This design was run with a modified .lib file in place of the original IHP SG13G2 PDK's. Gate delays, capacitances and power were changed (see the excerpt below), so these are not the results of the original IHP SG13G2. The PDK's .lef, .gds and wire RC files are unchanged.

===== src/rtl/moore_fsm_pkg.sv =====
// moore_fsm_pkg
// Shared definitions for the 1011 sequence-detecting Moore machine.
//   STATE_W : width of the state register
//   state_t : state encoding, S0_MOORE..S4_MOORE = number of pattern bits
//             matched so far (000..100); codes 101..111 are unused
package moore_fsm_pkg;

    localparam int STATE_W = 3;

    typedef enum logic [STATE_W-1:0] {
        S0_MOORE = 3'b000,
        S1_MOORE = 3'b001,
        S2_MOORE = 3'b010,
        S3_MOORE = 3'b011,
        S4_MOORE = 3'b100
    } state_t;

endpackage : moore_fsm_pkg


===== src/rtl/moore_fsm.sv =====
// moore_fsm
// Moore machine detecting the serial pattern 1,0,1,1 on next_i with
// overlapping matches. out_o pulses for one cycle per detection.
// Ports:
//   clk_i  : system clock, state advances on the rising edge
//   rst_i  : asynchronous active-low reset, forces S0 immediately
//   next_i : serial data bit sampled on each rising clk_i edge
//   out_o  : detection flag, high only while the state is S4
module moore_fsm
    import moore_fsm_pkg::*;
(
    input  logic clk_i,
    input  logic rst_i,
    input  logic next_i,
    output logic out_o
);

    // Kept as one named variable so benches can probe or force it.
    state_t state_moore;
    state_t state_d;

    always_ff @(posedge clk_i or negedge rst_i) begin
        if (!rst_i) begin
            state_moore <= S0_MOORE;
        end else begin
            state_moore <= state_d;
        end
    end

    // Fallback targets keep the longest suffix that is still a prefix of
    // 1011, which is what makes overlapping detections work.
    always_comb begin
        state_d = S0_MOORE;
        case (state_moore)
            S0_MOORE: state_d = next_i ? S1_MOORE : S0_MOORE;
            S1_MOORE: state_d = next_i ? S1_MOORE : S2_MOORE;
            S2_MOORE: state_d = next_i ? S3_MOORE : S0_MOORE;
            S3_MOORE: state_d = next_i ? S4_MOORE : S2_MOORE;
            S4_MOORE: state_d = next_i ? S1_MOORE : S2_MOORE;
            // Unused codes recover to idle regardless of the input.
            default:  state_d = S0_MOORE;
        endcase
    end

    // Pure state decode: no path from next_i to out_o.
    always_comb begin
        out_o = (state_moore == S4_MOORE);
    end

endmodule : moore_fsm


===== config.mk =====
export PLATFORM = ihp-sg13g2
export DESIGN_NAME = moore_fsm
export DESIGN_NICKNAME = d
export VERILOG_FILES = /design/src/rtl/moore_fsm_pkg.sv /design/src/rtl/moore_fsm.sv
export SDC_FILE = /design/constraint.sdc
export NUM_CORES = 1
export LEC_CHECK = 0
export BUFFER_PORTS_ARGS = -buffer_cell sg13g2_buf_2
export CAP_MARGIN = 5
export CORE_AREA = 24 24 87 90
export DETAILED_ROUTE_END_ITERATION = 10
export DIE_AREA = 0 0 111 114
export LIB_FILES = /design/modified/sg13g2_stdcell_typ_1p20V_25C.lib
export SYNTH_ARGS = -nofsm -noshare
export SYNTH_HDL_FRONTEND = slang
export SYNTH_SLANG_ARGS = --single-unit

===== constraint.sdc =====
create_clock -name clk_i -period 1.2 [get_ports clk_i]
set_clock_uncertainty 0.2 [all_clocks]
set_input_delay 0 -clock clk_i [delete_from_list [all_inputs] [get_ports clk_i]]
set_output_delay 0 -clock clk_i [all_outputs]
set_load 0.02 [all_outputs]

===== ihp-sg13g2_excerpts/config.mk =====
# Excerpt of ihp-sg13g2/config.mk
# A value set with ?= is a default, which the design's own settings replace.
export DONT_USE_CELLS += \
sg13g2_lgcp_1 \
sg13g2_sighold \
sg13g2_slgcp_1 \
sg13g2_dfrbp_2
export IO_PLACER_V ?= Metal2
export IO_PLACER_H ?= Metal3
export CORE_MARGIN ?= 17.5
export PLACE_DENSITY ?= 0.65
export MIN_ROUTING_LAYER    ?= Metal2
export MAX_ROUTING_LAYER    ?= Metal5

===== ihp-sg13g2_excerpts/tech.lef =====
# Excerpt of ihp-sg13g2/lef/sg13g2_tech.lef
LAYER Metal1
  TYPE ROUTING ;
  DIRECTION HORIZONTAL ;
  PITCH 0.42 ;
  WIDTH 0.16 ;
END Metal1
LAYER Metal2
  TYPE ROUTING ;
  DIRECTION VERTICAL ;
  PITCH 0.48 ;
  WIDTH 0.20 ;
END Metal2
LAYER Metal3
  TYPE ROUTING ;
  DIRECTION HORIZONTAL ;
  PITCH 0.42 ;
  WIDTH 0.20 ;
END Metal3
LAYER Metal4
  TYPE ROUTING ;
  DIRECTION VERTICAL ;
  PITCH 0.48 ;
  WIDTH 0.20 ;
END Metal4
LAYER Metal5
  TYPE ROUTING ;
  DIRECTION HORIZONTAL ;
  PITCH 0.42 ;
  WIDTH 0.20 ;
END Metal5
# Excerpt of ihp-sg13g2/lef/sg13g2_stdcell.lef
SITE CoreSite
  CLASS CORE ;
  SIZE 0.48 BY 3.78 ;
END CoreSite

===== ihp-sg13g2_excerpts/setRC.tcl =====
# Excerpt of ihp-sg13g2/setRC.tcl
# Resistance in kohm and capacitance in pF, per um of wire. Final timing uses extracted values instead.
set_layer_rc -layer Metal2 -resistance 2.53519E-03 -capacitance 1.69121E-04
set_layer_rc -layer Metal3 -resistance 1.54329E-03 -capacitance 1.82832E-04
set_layer_rc -layer Metal4 -resistance 6.31424E-04 -capacitance 1.66454E-04
set_layer_rc -layer Metal5 -resistance 6.84051E-04 -capacitance 8.57431E-05
set_wire_rc -signal -resistance 2.07259E-03 -capacitance 1.73072E-04
set_wire_rc -clock -resistance 2.48603E-03 -capacitance 1.44812E-04

===== ihp-sg13g2_excerpts/modified/cells.lib =====
/* modified .lib: these are not the original PDK's values */
/* An excerpt, not the whole library; the values are the modified ones that the flow read. It holds,
   for a selection of cell families, the type with the most total area after synthesis of the first
   run. It also covers part of the worst setup path after synthesis of the first run. Delay tables
   are given for some arcs of that path, cut to the rows and columns near its slews and loads. The
   other tables are samples, cut to their first index points. Everything else is left out. */
/* /design/modified/sg13g2_stdcell_typ_1p20V_25C.lib (modified) */
library (sg13g2_stdcell_typ_1p20V_25C) {
  delay_model : table_lookup;
  capacitive_load_unit (1,pf);
  leakage_power_unit : "1pW";
  time_unit : "1ns";
  voltage_unit : "1V";
  input_threshold_pct_fall : 50;
  input_threshold_pct_rise : 50;
  nom_voltage : 1.2;
  output_threshold_pct_fall : 50;
  output_threshold_pct_rise : 50;
  slew_lower_threshold_pct_fall : 20;
  slew_lower_threshold_pct_rise : 20;
  slew_upper_threshold_pct_fall : 80;
  slew_upper_threshold_pct_rise : 80;
  power_lut_template (POWER_7x7ds1) {
    variable_1 : input_transition_time;
    variable_2 : total_output_net_capacitance;
  }
  lu_table_template (TIMING_DELAY_7x7ds1) {
    variable_1 : input_net_transition;
    variable_2 : total_output_net_capacitance;
  }
  power_lut_template (passive_POWER_7x1ds1) {
    variable_1 : input_transition_time;
  }
  cell (sg13g2_a21o_1) {
    area : 12.7008;
    cell_leakage_power : 196.287;
    pin (X) {
      direction : "output";
      function : "((A1*A2)+B1)";
      timing () {
        related_pin : "A1";
        timing_sense : positive_unate;
        timing_type : combinational;
        cell_rise (TIMING_DELAY_7x7ds1) {
          index_1 ("0.0186, 0.0966, 0.174");
          index_2 ("0.001, 0.0234, 0.039");
          values ( \
            "0.0508843, 0.0954198, 0.123148", \
            "0.0734851, 0.118099, 0.145814", \
            "0.0895022, 0.134824, 0.16256" \
          );
        }
      }
    }
    pin (A1) {
      direction : "input";
      capacitance : 0.00279911;
    }
    pin (A2) {
      direction : "input";
      capacitance : 0.00289156;
    }
    pin (B1) {
      direction : "input";
      capacitance : 0.00271058;
    }
  }
  cell (sg13g2_and2_1) {
    area : 9.072;
    cell_leakage_power : 147.243;
    pin (X) {
      direction : "output";
      function : "(A*B)";
      timing () {
        related_pin : "A";
        timing_sense : positive_unate;
        timing_type : combinational;
        cell_rise (TIMING_DELAY_7x7ds1) {
          index_1 ("0.0186, 0.0966");
          index_2 ("0.001, 0.0234, 0.039");
          values ( \
            "0.0556899, 0.113469, 0.150179", \
            "0.0827292, 0.141326, 0.177972" \
          );
        }
      }
    }
    pin (A) {
      direction : "input";
      capacitance : 0.00378841;
    }
    pin (B) {
      direction : "input";
      capacitance : 0.00377882;
    }
  }
  cell (sg13g2_dfrbpq_1) {
    area : 48.9888;
    cell_leakage_power : 816.826;
    pin (Q) {
      direction : "output";
      function : "IQ";
      timing () {
        related_pin : "CLK";
        timing_sense : non_unate;
        timing_type : rising_edge;
        cell_rise (TIMING_DELAY_7x7ds1) {
          index_1 ("0.0186, 0.0966");
          index_2 ("0.001, 0.0234, 0.039");
          values ( \
            "0.184448, 0.261436, 0.312549", \
            "0.228782, 0.306448, 0.357698" \
          );
        }
      }
    }
    pin (CLK) {
      direction : "input";
      capacitance : 0.00407143;
      internal_power () {
        rise_power (passive_POWER_7x1ds1) {
          index_1 ("0.0186, 0.0966");
          values ( \
            "0.0148027, 0.0142851" \
          );
        }
      }
    }
    pin (D) {
      direction : "input";
      capacitance : 0.00208684;
    }
    pin (RESET_B) {
      direction : "input";
      capacitance : 0.00747739;
    }
    ff (IQ,IQN) {
      clear : "RESET_B'";
      clocked_on : "CLK";
      next_state : "D";
    }
  }
  cell (sg13g2_nand2b_1) {
    area : 9.072;
    pin (Y) {
      direction : "output";
      function : "!(!A_N*B)";
      timing () {
        related_pin : "A_N";
        timing_sense : positive_unate;
        timing_type : combinational;
        cell_rise (TIMING_DELAY_7x7ds1) {
          index_1 ("0.0966, 0.174");
          index_2 ("0.001, 0.0234");
          values ( \
            "0.0786058, 0.139366", \
            "0.097957, 0.159273" \
          );
        }
      }
    }
    pin (A_N) {
      direction : "input";
      capacitance : 0.00273546;
    }
    pin (B) {
      direction : "input";
      capacitance : 0.00369095;
    }
  }
  cell (sg13g2_nand2b_2) {
    area : 14.5152;
    cell_leakage_power : 224.564;
    pin (Y) {
      direction : "output";
      function : "!(!A_N*B)";
      internal_power () {
        related_pin : "B";
        rise_power (POWER_7x7ds1) {
          index_1 ("0.0186, 0.0966, 0.174");
          index_2 ("0.001, 0.0468");
          values ( \
            "0.00392048, 0.00528175", \
            "0.00373816, 0.00468777", \
            "0.00421115, 0.00444606" \
          );
        }
      }
    }
    pin (A_N) {
      direction : "input";
      capacitance : 0.00268361;
    }
    pin (B) {
      direction : "input";
      capacitance : 0.00685111;
    }
  }
  cell (sg13g2_nor2_1) {
    area : 7.2576;
    cell_leakage_power : 163.359;
    pin (Y) {
      direction : "output";
      function : "!(A+B)";
      timing () {
        related_pin : "B";
        timing_sense : negative_unate;
        timing_type : combinational;
        cell_fall (TIMING_DELAY_7x7ds1) {
          index_1 ("0.0186, 0.0966");
          index_2 ("0.001, 0.0234, 0.039");
          values ( \
            "0.016454, 0.0553055, 0.0811583", \
            "0.0323974, 0.0898357, 0.117893" \
          );
        }
      }
      internal_power () {
        related_pin : "B";
        rise_power (POWER_7x7ds1) {
          index_1 ("0.0186, 0.0966");
          index_2 ("0.001, 0.0234, 0.039");
          values ( \
            "0.00287702, 0.00341514, 0.00341837", \
            "0.00276958, 0.0030889, 0.00313465" \
          );
        }
      }
    }
    pin (A) {
      direction : "input";
      capacitance : 0.003588;
    }
    pin (B) {
      direction : "input";
      capacitance : 0.00344449;
    }
  }
  cell (sg13g2_o21ai_1) {
    area : 9.072;
    cell_leakage_power : 296.338;
    pin (Y) {
      direction : "output";
      function : "!((A1+A2)*B1)";
      timing () {
        related_pin : "A1";
        timing_sense : negative_unate;
        timing_type : combinational;
        cell_rise (TIMING_DELAY_7x7ds1) {
          index_1 ("0.0186, 0.0966");
          index_2 ("0.001, 0.0234, 0.039");
          values ( \
            "0.0574837, 0.192319, 0.284646", \
            "0.0819995, 0.220188, 0.312758" \
          );
        }
      }
    }
    pin (A1) {
      direction : "input";
      capacitance : 0.00512476;
    }
    pin (A2) {
      direction : "input";
      capacitance : 0.00507771;
    }
    pin (B1) {
      direction : "input";
      capacitance : 0.00487864;
    }
  }
  cell (sg13g2_or3_1) {
    area : 12.7008;
    cell_leakage_power : 268.231;
    pin (X) {
      direction : "output";
      function : "(A+B+C)";
      timing () {
        related_pin : "B";
        timing_sense : positive_unate;
        timing_type : combinational;
        cell_fall (TIMING_DELAY_7x7ds1) {
          index_1 ("0.0186, 0.0966, 0.174");
          index_2 ("0.001, 0.0234");
          values ( \
            "0.092237, 0.146228", \
            "0.112516, 0.166699", \
            "0.127562, 0.182884" \
          );
        }
      }
    }
    pin (A) {
      direction : "input";
      capacitance : 0.00365786;
    }
    pin (B) {
      direction : "input";
      capacitance : 0.00356396;
    }
    pin (C) {
      direction : "input";
      capacitance : 0.00338834;
    }
  }
}

Results with the modified .lib:
# Cells and area after synthesis of the first run, for the excerpt's cell types
[synth_cells_by_type] cell="dfrbpq_1" n=3 total_area_um2=147.0
[synth_cells_by_type] cell="nor2_1" n=3 total_area_um2=21.8
[synth_cells_by_type] cell="nand2b_2" n=1 total_area_um2=14.5
[synth_cells_by_type] cell="a21o_1" n=1 total_area_um2=12.7
[synth_cells_by_type] cell="or3_1" n=1 total_area_um2=12.7
[synth_cells_by_type] cell="and2_1" n=1 total_area_um2=9.1
[synth_cells_by_type] cell="nand2b_1" n=1 total_area_um2=9.1
[synth_cells_by_type] cell="o21ai_1" n=1 total_area_um2=9.1
[synth_cells_by_type] cell="types not in the excerpt (3)" n=3 total_area_um2=36.3
[synth_cells_by_type] cell="all cells" n=15 total_area_um2=272.2

# Worst setup path after synthesis of the first run, arc by arc
# No wires, ideal clock.
[synth_launch] path_type="reg2reg" launch_clock_arrival_ns=0.0000
[synth_path_arcs] cell="dfrbpq_1" pins="CLK -> Q" edges="rise -> rise" input_transition_ns=0.0000 fanout=5 load_pF=0.0214 cell_delay_ns=0.2437
[synth_path_arcs] cell="nand2b_1" pins="A_N -> Y" edges="rise -> rise" input_transition_ns=0.1124 fanout=2 load_pF=0.0071 cell_delay_ns=0.0990
[synth_path_arcs] cell="nor2_1" pins="B -> Y" edges="rise -> fall" input_transition_ns=0.0457 fanout=1 load_pF=0.0035 cell_delay_ns=0.0271
[synth_path_arcs] cell="or3_1" pins="B -> X" edges="fall -> fall" input_transition_ns=0.0179 fanout=1 load_pF=0.0021 cell_delay_ns=0.0947
[synth_path_end] t_arrival_ns=0.4645 required_ns=0.8599 setup_slack_ns=0.3954

Results with the modified .lib:
==> impl_metrics.ini, run 1 <==
[clocking]
cts_setup_buffers = 0
clk_root_buffer_cell = buf_2
cts_tree = built
cts_buffers = 3
cts.sinks = 3
postCtsResizedCells = 0
clk_latency_ps = 110
cts_hold_buf = 2
clkTransAtPathRegs_ps = 30
cts_max_level = 1
cts.path.max_buffers = 2

[placed_design]
gp_congestion = 0.464
io_buffers = 3

[sta]
period_share_pct = 71.2
setup_viol = 0
hold_violations = 0
max_slew_margin_pct = 93.7
rsz0062_at_grt = no
period_needed_ps = 854
max_freq_mhz = 1170
hold_ws_ps = 158
maxSlewViolCount = 0
tns_ps = 0
drv_fanout = 0
tightestPinTransition_ps = 159

[hold_path]
whs_endpoint = state_moore[2]
holdPathStages = 4
hp-start = next_i
hp-class = in -> reg

[routing]
vias = 128
metal2_length_um = 176
ant_nets = 0
wire_per_inst_um = 20.0
dr_wl_metal3_um = 305
dr_wl_metal4_um = 0
drc = 0
drtPass1Iterations = 2
vias_per_cell = 5.33
finalWirelength_um = 481
first_iter_violations = 24

[grt]
grt_max_degree = 6
grt_pass1_wl_um = 900
antenna_found_initial = 0
gr-total-overflow = 0
grt_usage_pct = 0.855
grt_pass1_vias = 157

[outcome]
status = completed

[finish]
final_cell_mix = 6 x buf_2, 3 x nor2_1, 3 x dfrbpq_1
largest_reg_flops = 3
nets = 28
regMostFlops = state_moore
top_regs = state_moore (3)
drive_above_1_share_pct = 41.7
antenna_cells = 0
register_area_sq_um = 147
final_common_cell = buf_2
multi_input_area_sq_um = 125
final_core_util_pct = 9.83
area_growth_pct = 37.3
fillers = 298

[critical_path]
r2r_cells = 3
rrSetupSlack_ps = 350
crit_path_start_kind = flip-flop
r2r-end = state_moore[1]
crit_family = flip-flops
cpMaxStageDelayCell = dfrbpq_1
path_buf_inv = 0
critPathMaxStageDelay_ps = 280
cp_max_fo = 5
endpoint_kind = flip-flop
critPathKind = reg -> reg
critPathArrivalTime_ps = 640
crit_required_ps = 980
reg2reg_from = state_moore[2]
crit_chain = nand2b_1 -> nor2_1 -> or3_1

[yosys]
synth_warnings = 1
avgSynthCellArea_sq_um = 18.1
synth_cell_types = 11
synth_top_area_share_pct = 54.0
synth_area_sq_um = 272
synth_nets = 18
synth_seq_cells = 3
synthCells = 15
ys_seq_area_share_pct = 54.0
yosys-top-cells-area = dfrbpq_1 54%, nor2_1 8.0%, nor3_2 6.0%, nand2b_2 5.3%, a21o_1 4.7%
yosysTopAreaCell = dfrbpq_1

[die]
die_x_um = 111
nWellTaps = 0
core_sq_mm = 0.00380
start_util_pct = 7.16
num_io_pins = 4
dieHeight_um = 114
floorplan.rows = 16
fp.dieArea_sq_mm = 0.0127

[job]
maxCapViolCount = 0

[power]
p_seq_share_pct = 55.2
leakagePower_nw = 401
p_sw_w = 0.0000580
switching_share_pct = 15.9
intPower_w = 0.000307
p_per_area_mw_per_mm2 = 979
ir_worst_vdd_v = 0.00236
pwr-share-comb_pct = 7.4
finalPower_w = 0.000366
clock_power_share_pct = 37.4
## cells in the mapped netlist
library cell  count
dfrbpq_1          3
nor2_1            3
a21o_1            1
and2_1            1
nand2_2           1
nand2b_1          1
nand2b_2          1
nor3_1            1
nor3_2            1
o21ai_1           1
or3_1             1
## final cells by class
cell class / count / share of cell area (%)
clock buffer: 4 / 11.2
multi-input combinational: 12 / 33.5
sequential: 3 / 39.3
timing repair buffer: 5 / 16.0
## worst max-delay path by stage
| stage | from | cells past startpoint | end | slack (ps) |
|---|---|---|---|---|
| 3_5_place_dp | state_moore[1] | 3 | state_moore[1] | 360 |
| 5_1_grt | state_moore[1] | 3 | state_moore[1] | 310 |
| 2_1_floorplan | state_moore[2] | 3 | state_moore[1] | 400 |
| 6_report | state_moore[2] | 3 | state_moore[1] | 350 |
| 4_1_cts | state_moore[1] | 3 | state_moore[1] | 340 |
| 3_3_place_gp | state_moore[1] | 3 | state_moore[1] | 360 |
## per-stage QoR
step	cell area (sq um)	instances	setup slack, ps
after floorplan	272	15	395
after global placement	299	18	361
final	374	24	346
after detailed placement	299	18	360
after CTS	374	24	345
after global routing	374	24	306
## power groups by stage
stage,Sequential [W],Combinational (W),Clock [W]
floorplan,0.000202,0.0000152,0
global placement,0.000203,0.0000218,0
detailed placement,0.000203,0.0000223,0
CTS,0.000202,0.0000271,0.000139
global route,0.000203,0.0000296,0.000150
finish,0.000202,0.0000271,0.000137
## worst register-to-register path, delay by kind of cell, from the launching register on
kind,cells,stage delay [ps]
simple gates,3,240
flops,1,280
## kinds of logic (layout without fill, tap and decap cells)
kind of cell	Yosys count	count (layout)	share of synthesized area (%)
buffers and inverters	0	9	0
AND/OR/NAND/NOR	10	10	38.0
AO/OA/AOI/OAI	2	2	8.00
flip-flops	3	3	54.0
## layer usage
layer / GRT usage [%] / vias up / share of wire, %
Metal2: 1.62 / 58 / 37
Metal5: 0 / - / 0
Metal3: 1.76 / 0 / 63
Metal4: 0 / 0 / 0
Metal1: - / 70 / -
No activity file was read; power rests on OpenSTA's default activity.
==> run 2: changes to the inputs <==
clock period = 0.8 ns   (was 1.2 ns; I/O delays follow)
Results with the modified .lib:
==> impl_metrics.ini, run 2 (same netlist as run 1, synthesis figures left out) <==
[sta]
maxSlewViolCount = 0
period_needed_ps = 829
rsz0062_at_grt = yes
postLayoutSetupSlackWorst_ps = -29.1
tightestPinTransition_ps = 80.8
setup_viol = 2
max_slew_margin_pct = 96.8
hold_violations = 0
hold_ws_ps = 173
period_share_pct = 104
drv_fanout = 0
max_freq_mhz = 1210

[critical_path]
critPathArrivalTime_ps = 610
setup.worst_path.start = state_moore[0]
crit_family = flip-flops
crit_chain = nand2b_2 -> buf_2 -> nor3_2 -> or3_1
endpoint_kind = flip-flop
path_buf_inv = 1
cpMaxStageDelayCell = dfrbpq_2
crit_required_ps = 580
cp_max_fo = 4
rrSetupSlack_ps = -30
crit_path_start_kind = flip-flop
critPathKind = reg -> reg
reg2reg_from = state_moore[0]
critPathMaxStageDelay_ps = 230

[die]
dieHeight_um = 114
floorplan.rows = 16
fp.dieArea_sq_mm = 0.0127
die_x_um = 111
num_io_pins = 4
start_util_pct = 7.16
core_sq_mm = 0.00380
nWellTaps = 0

[grt]
antenna_found_initial = 0
grt_max_degree = 6
grt_pass1_wl_um = 806
grt_pass1_vias = 127
gr-total-overflow = 0
grt_usage_pct = 0.748

[finish]
final_common_cell = buf_2
register_area_sq_um = 152
fillers = 301
final_cell_mix = 7 x buf_2, 5 x buf_1, 3 x nor2_1, 3 x dfrbpq_2, 2 x dlygate4sd3_1
instances_no_fill = 30
multi_input_area_sq_um = 125
drive_above_1_share_pct = 46.7
antenna_cells = 0
area_growth_pct = 56.0
regMostFlops = state_moore
final_core_util_pct = 11.2
largest_reg_flops = 3
nets = 34
top_regs = state_moore (3)

[placed_design]
gp_congestion = 0.464
post-place-cells = 21
dpl.hpwl_um = 380
pre_cts_slack_ps = -9.98
io_buffers = 3

[power]
clock_power_share_pct = 36.0
finalPower_w = 0.000562
pwr-share-comb_pct = 9.5
switching_share_pct = 15.6
p_seq_share_pct = 54.5
leakagePower_nw = 395
p_per_area_mw_per_mm2 = 1320
ir_worst_vdd_v = 0.00121
p_sw_w = 0.0000874
intPower_w = 0.000474

[clocking]
cts_tree = built
cts_buffers = 3
clkTransAtPathRegs_ps = 30
cts.sinks = 3
cts.path.max_buffers = 2
cts_max_level = 1
clk_root_buffer_cell = buf_2
clk_latency_ps = 110

[routing]
vias = 128
drc = 0
wire_per_inst_um = 18.9
first_iter_violations = 5
ant_nets = 0
finalWirelength_um = 566
vias_per_cell = 4.27
drtPass1Iterations = 2

[outcome]
violations = setup timing
status = finished, violations left

[hold_path]
hp-class = in -> reg
hp-start = next_i

[job]
maxCapViolCount = 0
## run 2: cell count changes in the layout (fill, tap and decap cells not counted)
cell / previous run / this run
buf_1: 0 / 5
dfrbpq_1: 3 / 0
dfrbpq_2: 0 / 3
buf_2: 6 / 7
## run 2: worst min-delay path: stages
cell	delay (ps)
dlygate4sd3_1	290
buf_2	80
and2_1	70
## run 2: metal layers
metal,vias up,wire length (um),global-route usage (%)
Metal1,82,-,-
Metal4,0,0,0
Metal2,46,382,1.97
Metal3,0,184,1.14
Metal5,-,0,0
## run 2: what timing repair did
| item | 4_1_cts | 5_1_grt |
|---|---|---|
| gates resized for setup | 2 | 1 |
| hold endpoints to repair | 6 | 0 |
| pin swaps | 1 | 2 |
| setup endpoints to repair | 3 | 3 |
| hold buffers | 2 | 0 |
| setup buffers | 1 | 2 |
## run 2: final timing paths
check / endpoint / cells past startpoint
setup / recovery: state_moore[1] / 4
hold / removal: state_moore[0] / 3
setup reg to reg: state_moore[1] / 4
hold reg to reg: state_moore[2] / 3
max in group asynchronous: state_moore[0] / 2
min in group asynchronous: state_moore[2] / 2
## run 2: power groups by stage
stage,logic [W],registers [W],clock network (W)
global placement,0.0000388,0.000304,0
detailed placement,0.0000401,0.000304,0
finish,0.0000534,0.000306,0.000202
floorplan,0.0000228,0.000303,0
CTS,0.0000483,0.000306,0.000205
global route,0.0000572,0.000307,0.000219
## run 2: metrics by stage
stage | area [sq um] | TNS, ps
6_report | 425 | -43.9
2_1_floorplan | 274 | 0
5_1_grt | 425 | -119
3_5_place_dp | 323 | -9.98
4_1_cts | 408 | -51.1
3_3_place_gp | 323 | 0
## run 2: cell type report
type,count,share of cell area [%]
Clock buffer,4,9.83
Multi-Input combinational cell,12,29.5
Timing Repair Buffer,11,24.8
Sequential cell,3,35.9
